==> src/rtl/execute_stage.sv <==
// Execute stage of an ARM-style pipeline: one registered ALU result per cycle,
// NZCV flag register, valid/ready handshake towards writeback and a flush input.
// Optional feature: define EXECUTE_COND_EXEC_EN to evaluate the cond field.
// Without that macro every instruction is treated as condition-passed.
module execute_stage #(
  parameter int WIDTH = 32
) (
  input  logic             clk,
  input  logic             reset_n,
  input  logic             in_valid,
  output logic             in_ready,
  input  logic [3:0]       opcode,
  input  logic [3:0]       cond,
  input  logic             set_flags,
  input  logic [3:0]       rd_in,
  input  logic [WIDTH-1:0] rn_val,
  input  logic [WIDTH-1:0] op2,
  input  logic             shift_carry,
  input  logic             flush,
  output logic             out_valid,
  input  logic             out_ready,
  output logic [WIDTH-1:0] result,
  output logic [3:0]       rd_out,
  output logic             wb_en,
  output logic [3:0]       flags
);

  typedef enum logic [3:0] {
    OP_AND, OP_EOR, OP_SUB, OP_RSB, OP_ADD, OP_ADC, OP_SBC, OP_RSC,
    OP_TST, OP_TEQ, OP_CMP, OP_CMN, OP_ORR, OP_MOV, OP_BIC, OP_MVN
  } opcode_e;

  logic flag_n, flag_z, flag_c, flag_v;
  assign {flag_n, flag_z, flag_c, flag_v} = flags;

  logic             accept;
  logic             cond_pass;
  logic             is_test;
  logic             arith;
  logic [WIDTH-1:0] add_x, add_y;
  logic             add_cin;
  logic [WIDTH:0]   add_sum;
  logic [WIDTH-1:0] alu_res;
  logic             c_new, v_new;

  assign in_ready = !out_valid || out_ready;
  assign accept   = in_valid && in_ready && !flush;
  // TST, TEQ, CMP and CMN occupy opcodes 10xx and never write the register file.
  assign is_test  = (opcode[3:2] == 2'b10);

`ifdef EXECUTE_COND_EXEC_EN
  // Condition check against the flag register as it stands in the acceptance cycle.
  always_comb begin
    cond_pass = 1'b0;
    case (cond)
      4'h0: cond_pass = flag_z;
      4'h1: cond_pass = !flag_z;
      4'h2: cond_pass = flag_c;
      4'h3: cond_pass = !flag_c;
      4'h4: cond_pass = flag_n;
      4'h5: cond_pass = !flag_n;
      4'h6: cond_pass = flag_v;
      4'h7: cond_pass = !flag_v;
      4'h8: cond_pass = flag_c && !flag_z;
      4'h9: cond_pass = !flag_c || flag_z;
      4'hA: cond_pass = (flag_n == flag_v);
      4'hB: cond_pass = (flag_n != flag_v);
      4'hC: cond_pass = !flag_z && (flag_n == flag_v);
      4'hD: cond_pass = flag_z || (flag_n != flag_v);
      4'hE: cond_pass = 1'b1;
      default: cond_pass = 1'b0;
    endcase
  end
`else
  logic unused_cond;
  assign unused_cond = ^cond;
  assign cond_pass   = 1'b1;
`endif

  // ALU: one shared adder for all arithmetic ops, subtraction as x + ~y + cin.
  always_comb begin
    // NOTE: every output of this block gets a default first so no path infers a latch.
    arith   = 1'b0;
    add_x   = rn_val;
    add_y   = op2;
    add_cin = 1'b0;
    alu_res = '0;
    case (opcode_e'(opcode))
      OP_SUB, OP_CMP: begin arith = 1'b1; add_y = ~op2; add_cin = 1'b1;   end
      OP_RSB:         begin arith = 1'b1; add_x = op2; add_y = ~rn_val; add_cin = 1'b1; end
      OP_ADD, OP_CMN: begin arith = 1'b1;                                 end
      OP_ADC:         begin arith = 1'b1; add_cin = flag_c;               end
      OP_SBC:         begin arith = 1'b1; add_y = ~op2; add_cin = flag_c; end
      OP_RSC:         begin arith = 1'b1; add_x = op2; add_y = ~rn_val; add_cin = flag_c; end
      default:        arith = 1'b0;
    endcase
    add_sum = {1'b0, add_x} + {1'b0, add_y} + {{WIDTH{1'b0}}, add_cin};
    case (opcode_e'(opcode))
      OP_AND, OP_TST: alu_res = rn_val & op2;
      OP_EOR, OP_TEQ: alu_res = rn_val ^ op2;
      OP_ORR:         alu_res = rn_val | op2;
      OP_MOV:         alu_res = op2;
      OP_BIC:         alu_res = rn_val & ~op2;
      OP_MVN:         alu_res = ~op2;
      default:        alu_res = add_sum[WIDTH-1:0];
    endcase
    // Logical ops take C from the shifter and keep V; arithmetic uses the adder.
    c_new = arith ? add_sum[WIDTH] : shift_carry;
    v_new = arith ? ((add_x[WIDTH-1] == add_y[WIDTH-1]) &&
                     (add_sum[WIDTH-1] != add_x[WIDTH-1]))
                  : flag_v;
  end

  // NZCV register: written on acceptance of a passing flag-setting or test op.
  always_ff @(posedge clk or negedge reset_n) begin
    // NOTE: non-blocking assignments so every register samples pre-edge values.
    if (!reset_n) begin
      flags <= 4'b0000;
    end else if (accept && cond_pass && (set_flags || is_test)) begin
      flags <= {alu_res[WIDTH-1], (alu_res == '0), c_new, v_new};
    end
  end

  // Output register: flush kills, acceptance loads, consumption empties.
  always_ff @(posedge clk or negedge reset_n) begin
    if (!reset_n) begin
      out_valid <= 1'b0;
      wb_en     <= 1'b0;
      result    <= '0;
      rd_out    <= 4'd0;
    end else if (flush) begin
      out_valid <= 1'b0;
      wb_en     <= 1'b0;
    end else if (accept) begin
      out_valid <= 1'b1;
      wb_en     <= cond_pass && !is_test;
      result    <= alu_res;
      rd_out    <= rd_in;
    end else if (out_ready) begin
      out_valid <= 1'b0;
      wb_en     <= 1'b0;
    end
  end

endmodule

==> config.mk <==
export PLATFORM = asap7
export DESIGN_NAME = execute_stage
export DESIGN_NICKNAME = d
export VERILOG_FILES = /design/src/rtl/execute_stage.sv
export SDC_FILE = /design/constraint.sdc
export NUM_CORES = 1
export LEC_CHECK = 0
export BUFFER_PORTS_ARGS = -buffer_cell BUFx2_ASAP7_75t_R
export CAP_MARGIN = 10
export CORE_ASPECT_RATIO = 0.9
export CORE_MARGIN = 3
export CORE_UTILIZATION = 55
export CORNER = TC
export DETAILED_ROUTE_END_ITERATION = 16
export PLACE_DENSITY_LB_ADDON = 0.05
export SLEW_MARGIN = 20
export SYNTH_ARGS = -nofsm -noshare
export SYNTH_HDL_FRONTEND = slang
export SYNTH_SLANG_ARGS = --single-unit
==> constraint.sdc <==
# times in ps, capacitances in fF
create_clock -name clk -period 755 [get_ports clk]
set_clock_uncertainty 5 [all_clocks]
set_input_delay 151 -clock clk [delete_from_list [all_inputs] [get_ports clk]]
set_output_delay 151 -clock clk [all_outputs]
set_load 0.5 [all_outputs]
==> asap7_excerpts/config.mk <==
# Excerpt of asap7/config.mk
# The design's config.mk overrides what is set with ?=.
export DONT_USE_CELLS          = *x1p*_ASAP7* *xp*_ASAP7*
export DONT_USE_CELLS          += SDF* ICG*
export IO_PLACER_H             ?= M4
export IO_PLACER_V             ?= M5
export MIN_ROUTING_LAYER       ?= M2
export MIN_CLK_ROUTING_LAYER   ?= M4
export MAX_ROUTING_LAYER       ?= M7
==> asap7_excerpts/tech.lef <==
# Excerpt of asap7/lef/asap7_tech_1x_201209.lef
LAYER M1
  TYPE ROUTING ;
  DIRECTION VERTICAL ;
  PITCH 0.036 ;
  WIDTH 0.018 ;
END M1
LAYER M2
  TYPE ROUTING ;
  DIRECTION HORIZONTAL ;
  WIDTH 0.018 ;
  PITCH 0.045 0.036 ;
END M2
LAYER M3
  TYPE ROUTING ;
  DIRECTION VERTICAL ;
  PITCH 0.036 ;
  WIDTH 0.018 ;
END M3
LAYER M4
  TYPE ROUTING ;
  DIRECTION HORIZONTAL ;
  PITCH 0.048 ;
  WIDTH 0.024 ;
END M4
LAYER M5
  TYPE ROUTING ;
  DIRECTION VERTICAL ;
  PITCH 0.048 ;
  WIDTH 0.024 ;
END M5
LAYER M6
  TYPE ROUTING ;
  DIRECTION HORIZONTAL ;
  PITCH 0.064 ;
  WIDTH 0.032 ;
END M6
LAYER M7
  TYPE ROUTING ;
  DIRECTION VERTICAL ;
  PITCH 0.064 ;
  WIDTH 0.032 ;
  TYPE ROUTING ;
  DIRECTION VERTICAL ;
END M7
# Excerpt of asap7/lef/asap7sc7p5t_28_R_1x_220121a.lef
SITE asap7sc7p5t
  CLASS CORE ;
  SIZE 0.054 BY 0.270 ;
END asap7sc7p5t
==> asap7_excerpts/setRC.tcl <==
# Excerpt of asap7/setRC.tcl
# Resistance in kohm and capacitance in fF, per um of wire. Final timing uses extracted values instead.
set_layer_rc -layer M2 -resistance 4.62311E-02 -capacitance 1.84542E-01
set_layer_rc -layer M3 -resistance 3.63251E-02 -capacitance 1.53955E-01
set_layer_rc -layer M4 -resistance 2.03083E-02 -capacitance 1.89434E-01
set_layer_rc -layer M5 -resistance 1.93005E-02 -capacitance 1.71593E-01
set_layer_rc -layer M6 -resistance 1.18619E-02 -capacitance 1.76146E-01
set_layer_rc -layer M7 -resistance 1.25311E-02 -capacitance 1.47030E-01
set_wire_rc -signal -resistance 3.23151E-02 -capacitance 1.73323E-01
set_wire_rc -clock -resistance 5.13971E-02 -capacitance 1.44549E-01
==> asap7_excerpts/cells.lib <==
/* Excerpt of the cell library that the flow read, with its values unchanged. Cells: for some kinds
   of gate, the type with the most total area after synthesis. It also covers part of the worst
   setup path after synthesis. Delay tables are given for some arcs of that path. Units and nominal
   conditions, the same in each file, are given once. Other cells, attributes and tables are
   omitted. */
/* asap7/lib/NLDM/asap7sc7p5t_AO_RVT_TT_nldm_211120.lib.gz */
library (asap7sc7p5t_AO_RVT_TT_nldm_211120) {
  delay_model : table_lookup;
  capacitive_load_unit (1,ff);
  leakage_power_unit : "1pW";
  time_unit : "1ps";
  voltage_unit : "1V";
  input_threshold_pct_fall : 50;
  input_threshold_pct_rise : 50;
  nom_temperature : 25;
  nom_voltage : 0.7;
  output_threshold_pct_fall : 50;
  output_threshold_pct_rise : 50;
  slew_lower_threshold_pct_fall : 10;
  slew_lower_threshold_pct_rise : 10;
  slew_upper_threshold_pct_fall : 90;
  slew_upper_threshold_pct_rise : 90;
  operating_conditions (PVT_0P7V_25C) {
    process : 1;
    temperature : 25;
    voltage : 0.7;
  }
  lu_table_template (delay_template_7x7_x1) {
    variable_1 : input_net_transition;
    variable_2 : total_output_net_capacitance;
  }
  cell (AO21x1_ASAP7_75t_R) {
    area : 0.08748;
    leakage_power () {
      value : 121.333;
    }
    pin (Y) {
      direction : output;
      function : "(A1 * A2) + (B)";
    }
    pin (A1) {
      direction : input;
      capacitance : 0.556025;
    }
    pin (A2) {
      direction : input;
      capacitance : 0.57002;
    }
    pin (B) {
      direction : input;
      capacitance : 0.570737;
    }
  }
  cell (AOI21x1_ASAP7_75t_R) {
    area : 0.11664;
    pin (Y) {
      direction : output;
      function : "(!A1 * !B) + (!A2 * !B)";
      timing () {
        related_pin : "A2";
        timing_sense : negative_unate;
        timing_type : combinational;
        cell_rise (delay_template_7x7_x1) {
          index_1 ("5, 10, 20, 40, 80, 160, 320");
          index_2 ("0.36, 0.72, 1.44, 2.88, 5.76, 11.52, 23.04");
          values ( \
            "8.81627, 10.2534, 13.0825, 18.6841, 29.846, 52.1161, 96.6249", \
            "10.205, 11.6247, 14.4887, 20.0967, 31.2791, 53.5571, 98.0454", \
            "12.4691, 14.1163, 17.1697, 22.8172, 33.9947, 56.2696, 100.784", \
            "15.6743, 17.6764, 21.3561, 27.8388, 39.3208, 61.6117, 106.311", \
            "20.0445, 22.7222, 27.3163, 35.4464, 48.9634, 72.4076, 117.14", \
            "26.1347, 29.6034, 35.6474, 46.218, 63.007, 91.2883, 138.723", \
            "35.3782, 39.8761, 47.9934, 61.3944, 83.2175, 118.549, 175.997" \
          );
        }
      }
    }
    pin (A1) {
      direction : input;
      capacitance : 1.11252;
    }
    pin (A2) {
      direction : input;
      capacitance : 0.963289;
    }
    pin (B) {
      direction : input;
      capacitance : 1.13437;
    }
  }
}
/* asap7/lib/NLDM/asap7sc7p5t_SEQ_RVT_TT_nldm_220123.lib */
library (asap7sc7p5t_SEQ_RVT_TT_nldm_220123) {
  cell (DFFASRHQNx1_ASAP7_75t_R) {
    area : 0.37908;
    leakage_power () {
      value : 288.555;
    }
    pin (QN) {
      direction : output;
      function : "IQN";
    }
    pin (CLK) {
      direction : input;
      capacitance : 0.462899;
    }
    pin (D) {
      direction : input;
      capacitance : 0.561679;
    }
    pin (RESETN) {
      direction : input;
      capacitance : 0.73979;
    }
    pin (SETN) {
      direction : input;
      capacitance : 1.07945;
    }
    ff (IQN,IQNN) {
      clear : "!SETN";
      clocked_on : "CLK";
      next_state : "!D";
      preset : "!RESETN";
    }
  }
}
/* asap7/lib/NLDM/asap7sc7p5t_SIMPLE_RVT_TT_nldm_211120.lib.gz */
library (asap7sc7p5t_SIMPLE_RVT_TT_nldm_211120) {
  lu_table_template (delay_template_7x7_x1) {
    variable_1 : input_net_transition;
    variable_2 : total_output_net_capacitance;
  }
  cell (AND5x1_ASAP7_75t_R) {
    area : 0.11664;
    pin (Y) {
      direction : output;
      function : "(A * B * C * D * E)";
      timing () {
        related_pin : "B";
        timing_sense : positive_unate;
        timing_type : combinational;
        cell_rise (delay_template_7x7_x1) {
          index_1 ("5, 10, 20, 40, 80, 160, 320");
          index_2 ("5.76, 11.52, 23.04, 46.08, 92.16, 184.32, 368.64");
          values ( \
            "57.1974, 80.7269, 126.403, 217.256, 398.83, 761.85, 1487.7", \
            "58.3083, 81.8358, 127.496, 218.355, 399.941, 762.878, 1488.82", \
            "60.5569, 84.0896, 129.775, 220.617, 402.206, 765.144, 1491.08", \
            "64.9931, 88.5397, 134.219, 225.105, 406.665, 769.605, 1495.54", \
            "72.3526, 96.1181, 141.83, 232.715, 414.293, 777.231, 1503.17", \
            "82.2112, 106.209, 152.246, 243.202, 424.714, 787.69, 1513.63", \
            "96.3084, 120.395, 166.499, 257.949, 439.667, 802.695, 1528.51" \
          );
        }
      }
    }
    pin (A) {
      direction : input;
      capacitance : 0.515454;
    }
    pin (B) {
      direction : input;
      capacitance : 0.467662;
    }
    pin (C) {
      direction : input;
      capacitance : 0.466734;
    }
    pin (D) {
      direction : input;
      capacitance : 0.468173;
    }
    pin (E) {
      direction : input;
      capacitance : 0.505024;
    }
  }
  cell (XNOR2x2_ASAP7_75t_R) {
    area : 0.16038;
    leakage_power () {
      value : 236.537;
    }
    pin (Y) {
      direction : output;
      function : "(A * B) + (!A * !B)";
    }
    pin (A) {
      direction : input;
      capacitance : 0.972655;
    }
    pin (B) {
      direction : input;
      capacitance : 0.940348;
    }
  }
}
---- Word level (Yosys, flattened, before mapping) ----
Cells that the tools add are included.
operators by class
  add/sub/neg operators ................... 2
  multipliers ............................. 0
  divide/modulo/power cells ............... 0
  $lt $le $gt $ge ......................... 0
  equal/unequal tests ..................... 18
  shifts and indexed selects .............. 0
  mux-type cells .......................... 11
  bitwise gates (word level) .............. 7
  reductions and logical operators ........ 21
operators by type and width
  cell                                                                    number
  32-bit one-hot mux with 6 select lines                                  1
  32-bit bitwise AND                                                      2
  32-bit inverter                                                         2
  32-bit one-hot mux with 2 select lines                                  1
  32-bit by 32-bit adder with 33-bit output                               1
  33-bit by 1-bit adder with 33-bit output                                1
  4-bit equality test (second input constant)                             8
  32-bit logical NOT                                                      1
  32-bit 2-to-1 mux                                                       1
  32-bit bitwise OR                                                       1
  32-bit bitwise XOR                                                      1
  4-bit by 3-bit equality test with 1-bit output (second input constant)  4
  3-bit OR reduction                                                      3
  4-bit by 2-bit equality test with 1-bit output (second input constant)  2
  8-bit OR reduction                                                      1
  1-bit 2-to-1 mux                                                        7
  2-bit OR reduction                                                      3
  4-bit by 1-bit equality test with 1-bit output (second input constant)  1
  1-bit logical AND                                                       4
  4-bit logical NOT                                                       1
  2-bit AND reduction                                                     2
  1-bit logical NOT                                                       3
  3-bit nonzero test                                                      1
  2-bit equality test (second input constant)                             1
  5 further kinds                                                         6
word-level totals
  register bits ........................... 42
  bits in latches ......................... 0
  bits in writable memories ............... 0
  memory bits (read-only) ................. 0
  logic and storage cells ................. 65
  memories kept ........................... 0

---- Longest topological paths before layout ----
  depth in word-level cells ............... 7
  mapped depth ............................ 21

---- Worst setup path after synthesis ----
OpenSTA, ideal clock, no wires.
  kind .................................... input-to-reg
  start ................................... input opcode[0]
  end ..................................... register flags[2]
  setup time .............................. 19.0 ps
  arrival time ............................ 780.9 ps
  data required time ...................... 731.0 ps
  path slack .............................. -49.9 ps
  cell stages on the path ................. 20
  buffers on the path ..................... 5
  cells stage by stage .................... BUFx3 > BUFx2 > BUFx2 > BUFx2 > BUFx2 > AO21x1 > AO22x1 > AO32x1 > FAx1 > INVx1 > FAx1 > OR3x1 > NAND2x1 > AO221x1 > XOR2x2 > AOI21x1 > AND4x1 > AND5x1 > AND5x1 > AO31x2
between the ends
  word-level cells in the longest chain between the ends .. 7
  elaborated cells on any way between the ends .. 27
ends and longest elaborated chain
  what                                                                         RTL line  source
  from (decl)                                                                  12        input logic [3:0] opcode,
  4-bit by 3-bit equality test with 1-bit output (tied with other cells)       88        case (opcode_e'(opcode))
  3-bit OR reduction (no line) or 2-bit OR reduction (tied branches)           -
  32-bit one-hot mux with 2 select lines or 32-bit 2-to-1 mux (tied branches)  88
  32-bit by 32-bit adder with 33-bit output                                    97        add_sum = {1'b0, add_x} + {1'b0, add_y} + {{WIDTH{1'b0}}, add_cin};
  33-bit by 1-bit adder with 33-bit output                                     97
  32-bit one-hot mux with 6 select lines (*)                                   98        case (opcode_e'(opcode))
  32-bit logical NOT (*)                                                       120       flags <= {alu_res[WIDTH-1], (alu_res == '0), c_new, v_new};
  to (signal assigned)                                                         120
  to (decl)                                                                    25        output logic [3:0] flags
Mark *: on every way between the ends. The rest lies on a longest branch, timed or not.
A chain may end at the register's enable or synchronous reset.

---- Worst setup path after layout ----
  start ................................... input opcode[3]
  end ..................................... register flags[2]
between the ends
  word-level cells in the longest chain between the ends .. 7
  elaborated cells on any way between the ends .. 30
ends and longest elaborated chain
  what                                                                         RTL line
  4-bit by 3-bit equality test with 1-bit output (tied with other cells)       88
  3-bit OR reduction (no line) or 2-bit OR reduction (tied branches)           -
  32-bit one-hot mux with 2 select lines or 32-bit 2-to-1 mux (tied branches)  88
  32-bit by 32-bit adder with 33-bit output                                    97
  33-bit by 1-bit adder with 33-bit output                                     97
  32-bit one-hot mux with 6 select lines                                       98
  32-bit logical NOT                                                           120
Parallel ways exist; a longest one is shown, timed or not.

---- Use of the excerpt's cells after synthesis ----
instances and area
  cell type                      number  total area (um2)
  DFFASRHQNx1                    42      15.921
  XNOR2x2                        92      14.755
  AO21x1                         137     11.985
  AOI21x1                        42      4.899
  AND5x1                         11      1.283
  types not in the excerpt (41)  1015    101.491
  total                          1339    150.334

---- Cell delays on the worst setup path before layout ----
OpenSTA, ideal clock, no wires.
start of the path
  kind .................................... input-to-reg
  arrival at the input port ............... 151.0 ps
arc by arc
  cell type  timing arc  transitions  input transition (ps)  output load (fF)  cell delay (ps)
  BUFx3      A->Y        rise->rise   0.0                    6.33              21.0
  BUFx2      A->Y        rise->rise   22.6                   7.97              36.7
  BUFx2      A->Y        rise->rise   38.5                   9.25              43.7
  BUFx2      A->Y        rise->rise   44.3                   9.25              44.9
  BUFx2      A->Y        rise->rise   44.4                   9.29              45.0
  AO21x1     A2->Y       rise->rise   44.5                   0.40              24.3
  AO22x1     B1->Y       rise->rise   9.3                    0.44              20.0
  AO32x1     B1->Y       rise->rise   11.1                   1.82              30.5
  FAx1       A->CON      rise->fall   23.0                   0.62              18.7
  INVx1      A->Y        fall->rise   23.3                   2.42              20.4
  FAx1       A->CON      rise->fall   26.3                   1.51              24.8
  OR3x1      A->Y        fall->fall   37.8                   2.49              42.5
  NAND2x1    B->Y        fall->rise   24.0                   4.00              28.6
  AO221x1    B1->Y       rise->rise   42.6                   3.77              47.7
  XOR2x2     B->Y        rise->fall   39.0                   0.96              32.1
  AOI21x1    A2->Y       fall->rise   10.5                   1.54              15.0
  AND4x1     C->Y        rise->rise   22.4                   0.47              30.9
  AND5x1     B->Y        rise->rise   12.8                   0.47              37.3
  AND5x1     D->Y        rise->rise   14.6                   1.10              43.0
  AO31x2     A1->Y       rise->rise   19.9                   0.56              22.7
at the end point
  arrival time ............................ 780.9 ps
  data required time ...................... 731.0 ps
  path slack .............................. -49.9 ps

==> flow_summary.json <==
{
  "status": "finished, final reports clean",
  "max_clock_freq_ghz": 1.51,
  "avgViaCountPerCell": 8.98,
  "synth_top_area_frac": 0.106,
  "grt_overflow": 0,
  "drc": 0,
  "worst_pin_slew_ps": 190,
  "cts_buffers": 5,
  "cp.arrival_ps": 698,
  "final_util": 0.591,
  "drive_above_1_share": 0.406,
  "synth.area.top_cells": "DFFASRHQNx1 (11%), XNOR2x2 (9.8%), AO21x1 (8.0%)",
  "nNetsFinal": 1492,
  "syn2layout_area_growth_pct": 5.28,
  "hold_class": "register to register",
  "start_util": 0.562,
  "hold_violations": 0,
  "cts-root-buf": "BUFx4",
  "core_area_um2": 268,
  "die-area_um2": 508,
  "n_antenna_cell": 0,
  "dieWidth_um": 23.4,
  "leakagePower_nw": 118,
  "min_period_ps": 664,
  "synth_area_um2": 150,
  "cts_setup_buffers": 0,
  "dp_hpwl_um": 3360,
  "cts.sinks": 42,
  "clk_pin_slew_ps": 24,
  "grt_max_degree": 60,
  "vdd_drop_max_mv": 0.930,
  "hold_ws_ps": 52.4,
  "ys_seq_area_frac": 0.106,
  "cts_tree": "done",
  "routedWlPerCell_um": 2.89,
  "setup_viol": 0,
  "yosysTopAreaCell": "DFFASRHQNx1",
  "grt_setup_unrepaired": "false",
  "path_max_fanout": 20,
  "synth_area_per_cell_um2": 0.112,
  "yosys_warnings": 1,
  "ys_ff_latch": 42,
  "synth_flop_cell": "DFFASRHQNx1",
  "max_slew_margin": 0.407,
  "h-tree-depth": 2,
  "async_reset_ff_frac": 1.00,
  "fp-row-count": 57,
  "drtIter0Drc": 504,
  "syn-instance-count": 1339,
  "clockBufferDepth": 2,
  "grt_usage": 0.0971,
  "crit_path_start_kind": "input pin",
  "firstDrtPassIters": 4,
  "fp.dieH_um": 21.7,
  "cts_hold_buf": 0,
  "cts-resized-gates": 0,
  "critPathKind": "input pin to register",
  "tns_ps": 0,
  "setup.worst_path.end_class": "register",
  "grt_pass1_wl_um": 6450,
  "ant_nets": 0,
  "power_density_mw_per_mm2": 2690,
  "grt_pass1_vias": 11034,
  "required_ps": 789,
  "io_pins": 126,
  "routed_wl_um": 4400,
  "vias": 13672,
  "finalCritPeriodShare": 0.879,
  "ys_types": 46,
  "drv_cap": 0,
  "clk_latency_ps": 56,
  "place_congestion": 0.596,
  "port_buffers": 121,
  "slew_violations": 0
}
through the flow:
step                total power, mW  instance area (um^2)  std cells  setup WS (ps)
detailed placement            0.383                   157       1514           39.6
global route                  0.443                   158       1522           82.5
finish                        0.426                   158       1522           91.3
global placement              0.381                   157       1514           43.8
CTS                           0.426                   158       1522           98.9
floorplan                     0.329                   153       1380          0.755
cell type report:
| type | count | area (um^2) |
|---|---|---|
| fill | 1612 | 109 |
| multi-input combinational | 1043 | 119 |
| inverter | 123 | 5.39 |
| timing repair buffer | 150 | 11.5 |
| tie | 42 | 1.84 |
| sequential | 42 | 15.9 |
| tap | 114 | 3.32 |
| clock buffer | 8 | 0.962 |
cells by family after synthesis:
logic type	after synthesis	share of synthesized area
compound gates	508	0.415
xor+xnor	97	0.103
fa+ha+maj	3	0.00359
buf+inv	253	0.101
flops	42	0.106
other cells	1	0.000291
simple gates	435	0.271
synth_stat cells (2+ instances only):
| cell type | number |
|---|---|
| AND4x1 | 37 |
| AOI21x1 | 42 |
| AOI211x1 | 13 |
| AO22x1 | 8 |
| OA22x2 | 10 |
| XNOR2x2 | 92 |
| AO222x2 | 22 |
| NOR2x1 | 29 |
| AO32x1 | 71 |
| AOI221x1 | 9 |
| BUFx2 | 120 |
| NAND3x1 | 6 |
| OR4x1 | 15 |
| AND5x1 | 11 |
| DFFASRHQNx1 | 42 |
| NOR3x1 | 8 |
| NAND2x1 | 62 |
| AO211x2 | 3 |
| OR2x2 | 25 |
| AND3x1 | 66 |
| OA31x2 | 14 |
| AOI22x1 | 3 |
| OR3x1 | 38 |
| BUFx6f | 2 |
| OR3x2 | 2 |
| OR5x1 | 8 |
| AO21x1 | 137 |
| AND2x2 | 124 |
| OA211x2 | 41 |
| OAI22x1 | 34 |
| FAx1 | 2 |
| INVx1 | 122 |
| AO31x2 | 9 |
| XOR2x2 | 5 |
| OAI21x1 | 10 |
| AO221x1 | 22 |
| BUFx3 | 8 |
| OA21x2 | 58 |
| AND2x4 | 2 |
critical path, cell delays in order:
cell     delay, ps
BUFx2           23
INVx1           40
NAND2x1         44
BUFx3           43
AO21x1          39
FAx1            29
OR3x1           44
NAND2x1         34
AO221x1         48
XOR2x2          33
AOI21x1         16
AND4x1          36
AND5x1          41
AND5x1          45
AO31x2          23
final timing paths:
check | start | to | slack, ps | cells past startpoint
max in group asynchronous | reset_n | result[28] | 583 | 1
worst min register to register | result[26] | result[26] | 52 | 1
worst max-delay path | opcode[3] | flags[2] | 91 | 15
min in group asynchronous | reset_n | result[2] | 117 | 1
worst min-delay path | result[26] | result[26] | 52 | 1
worst max register to register | flags[1] | flags[2] | 184 | 15
layout by cell type (no fill, tap or decap), types with 29 or more instances in the layout:
| master | synthesis | final |
|---|---|---|
| AO21x1 | 137 | 137 |
| XNOR2x2 | 92 | 92 |
| OAI22x1 | 34 | 34 |
| AOI21x1 | 42 | 42 |
| INVx1 | 122 | 122 |
| OR3x1 | 38 | 38 |
| NAND2x1 | 62 | 62 |
| OA21x2 | 58 | 58 |
| OA211x2 | 41 | 41 |
| AO32x1 | 71 | 71 |
| NOR2x1 | 29 | 29 |
| AND2x2 | 124 | 123 |
| DFFASRHQNx1 | 42 | 42 |
| AND4x1 | 37 | 37 |
| BUFx2 | 120 | 122 |
| AND3x1 | 66 | 66 |
| TIEHIx1 | 1 | 42 |
power breakdown:
group	switching, mW	leakage, nW	internal [mW]
Clock	0.0204	1.21	0.0232
Sequential	0.00570	7.61	0.0765
Combinational	0.158	109	0.142
Total	0.184	118	0.242
registers in the layout (all words and copies together), names as in the netlist:
register   count
result        32
flags          4
rd_out         4
out_valid      1
wb_en          1
layer usage:
| metal | share of wire | vias to the layer above | wire (um) | GRT usage |
|---|---|---|---|---|
| M5 | 0.037 | 4 | 161 | 0.0253 |
| M3 | 0.41 | 1110 | 1810 | 0.160 |
| M4 | 0.17 | 95 | 736 | 0.0473 |
| M1 | - | 5055 | - | - |
| M6 | 0 | 0 | 0 | 0 |
| M7 | 0 | - | 0 | 0 |
| M2 | 0.38 | 7408 | 1690 | 0.244 |
(Power assumes the default switching activity.)
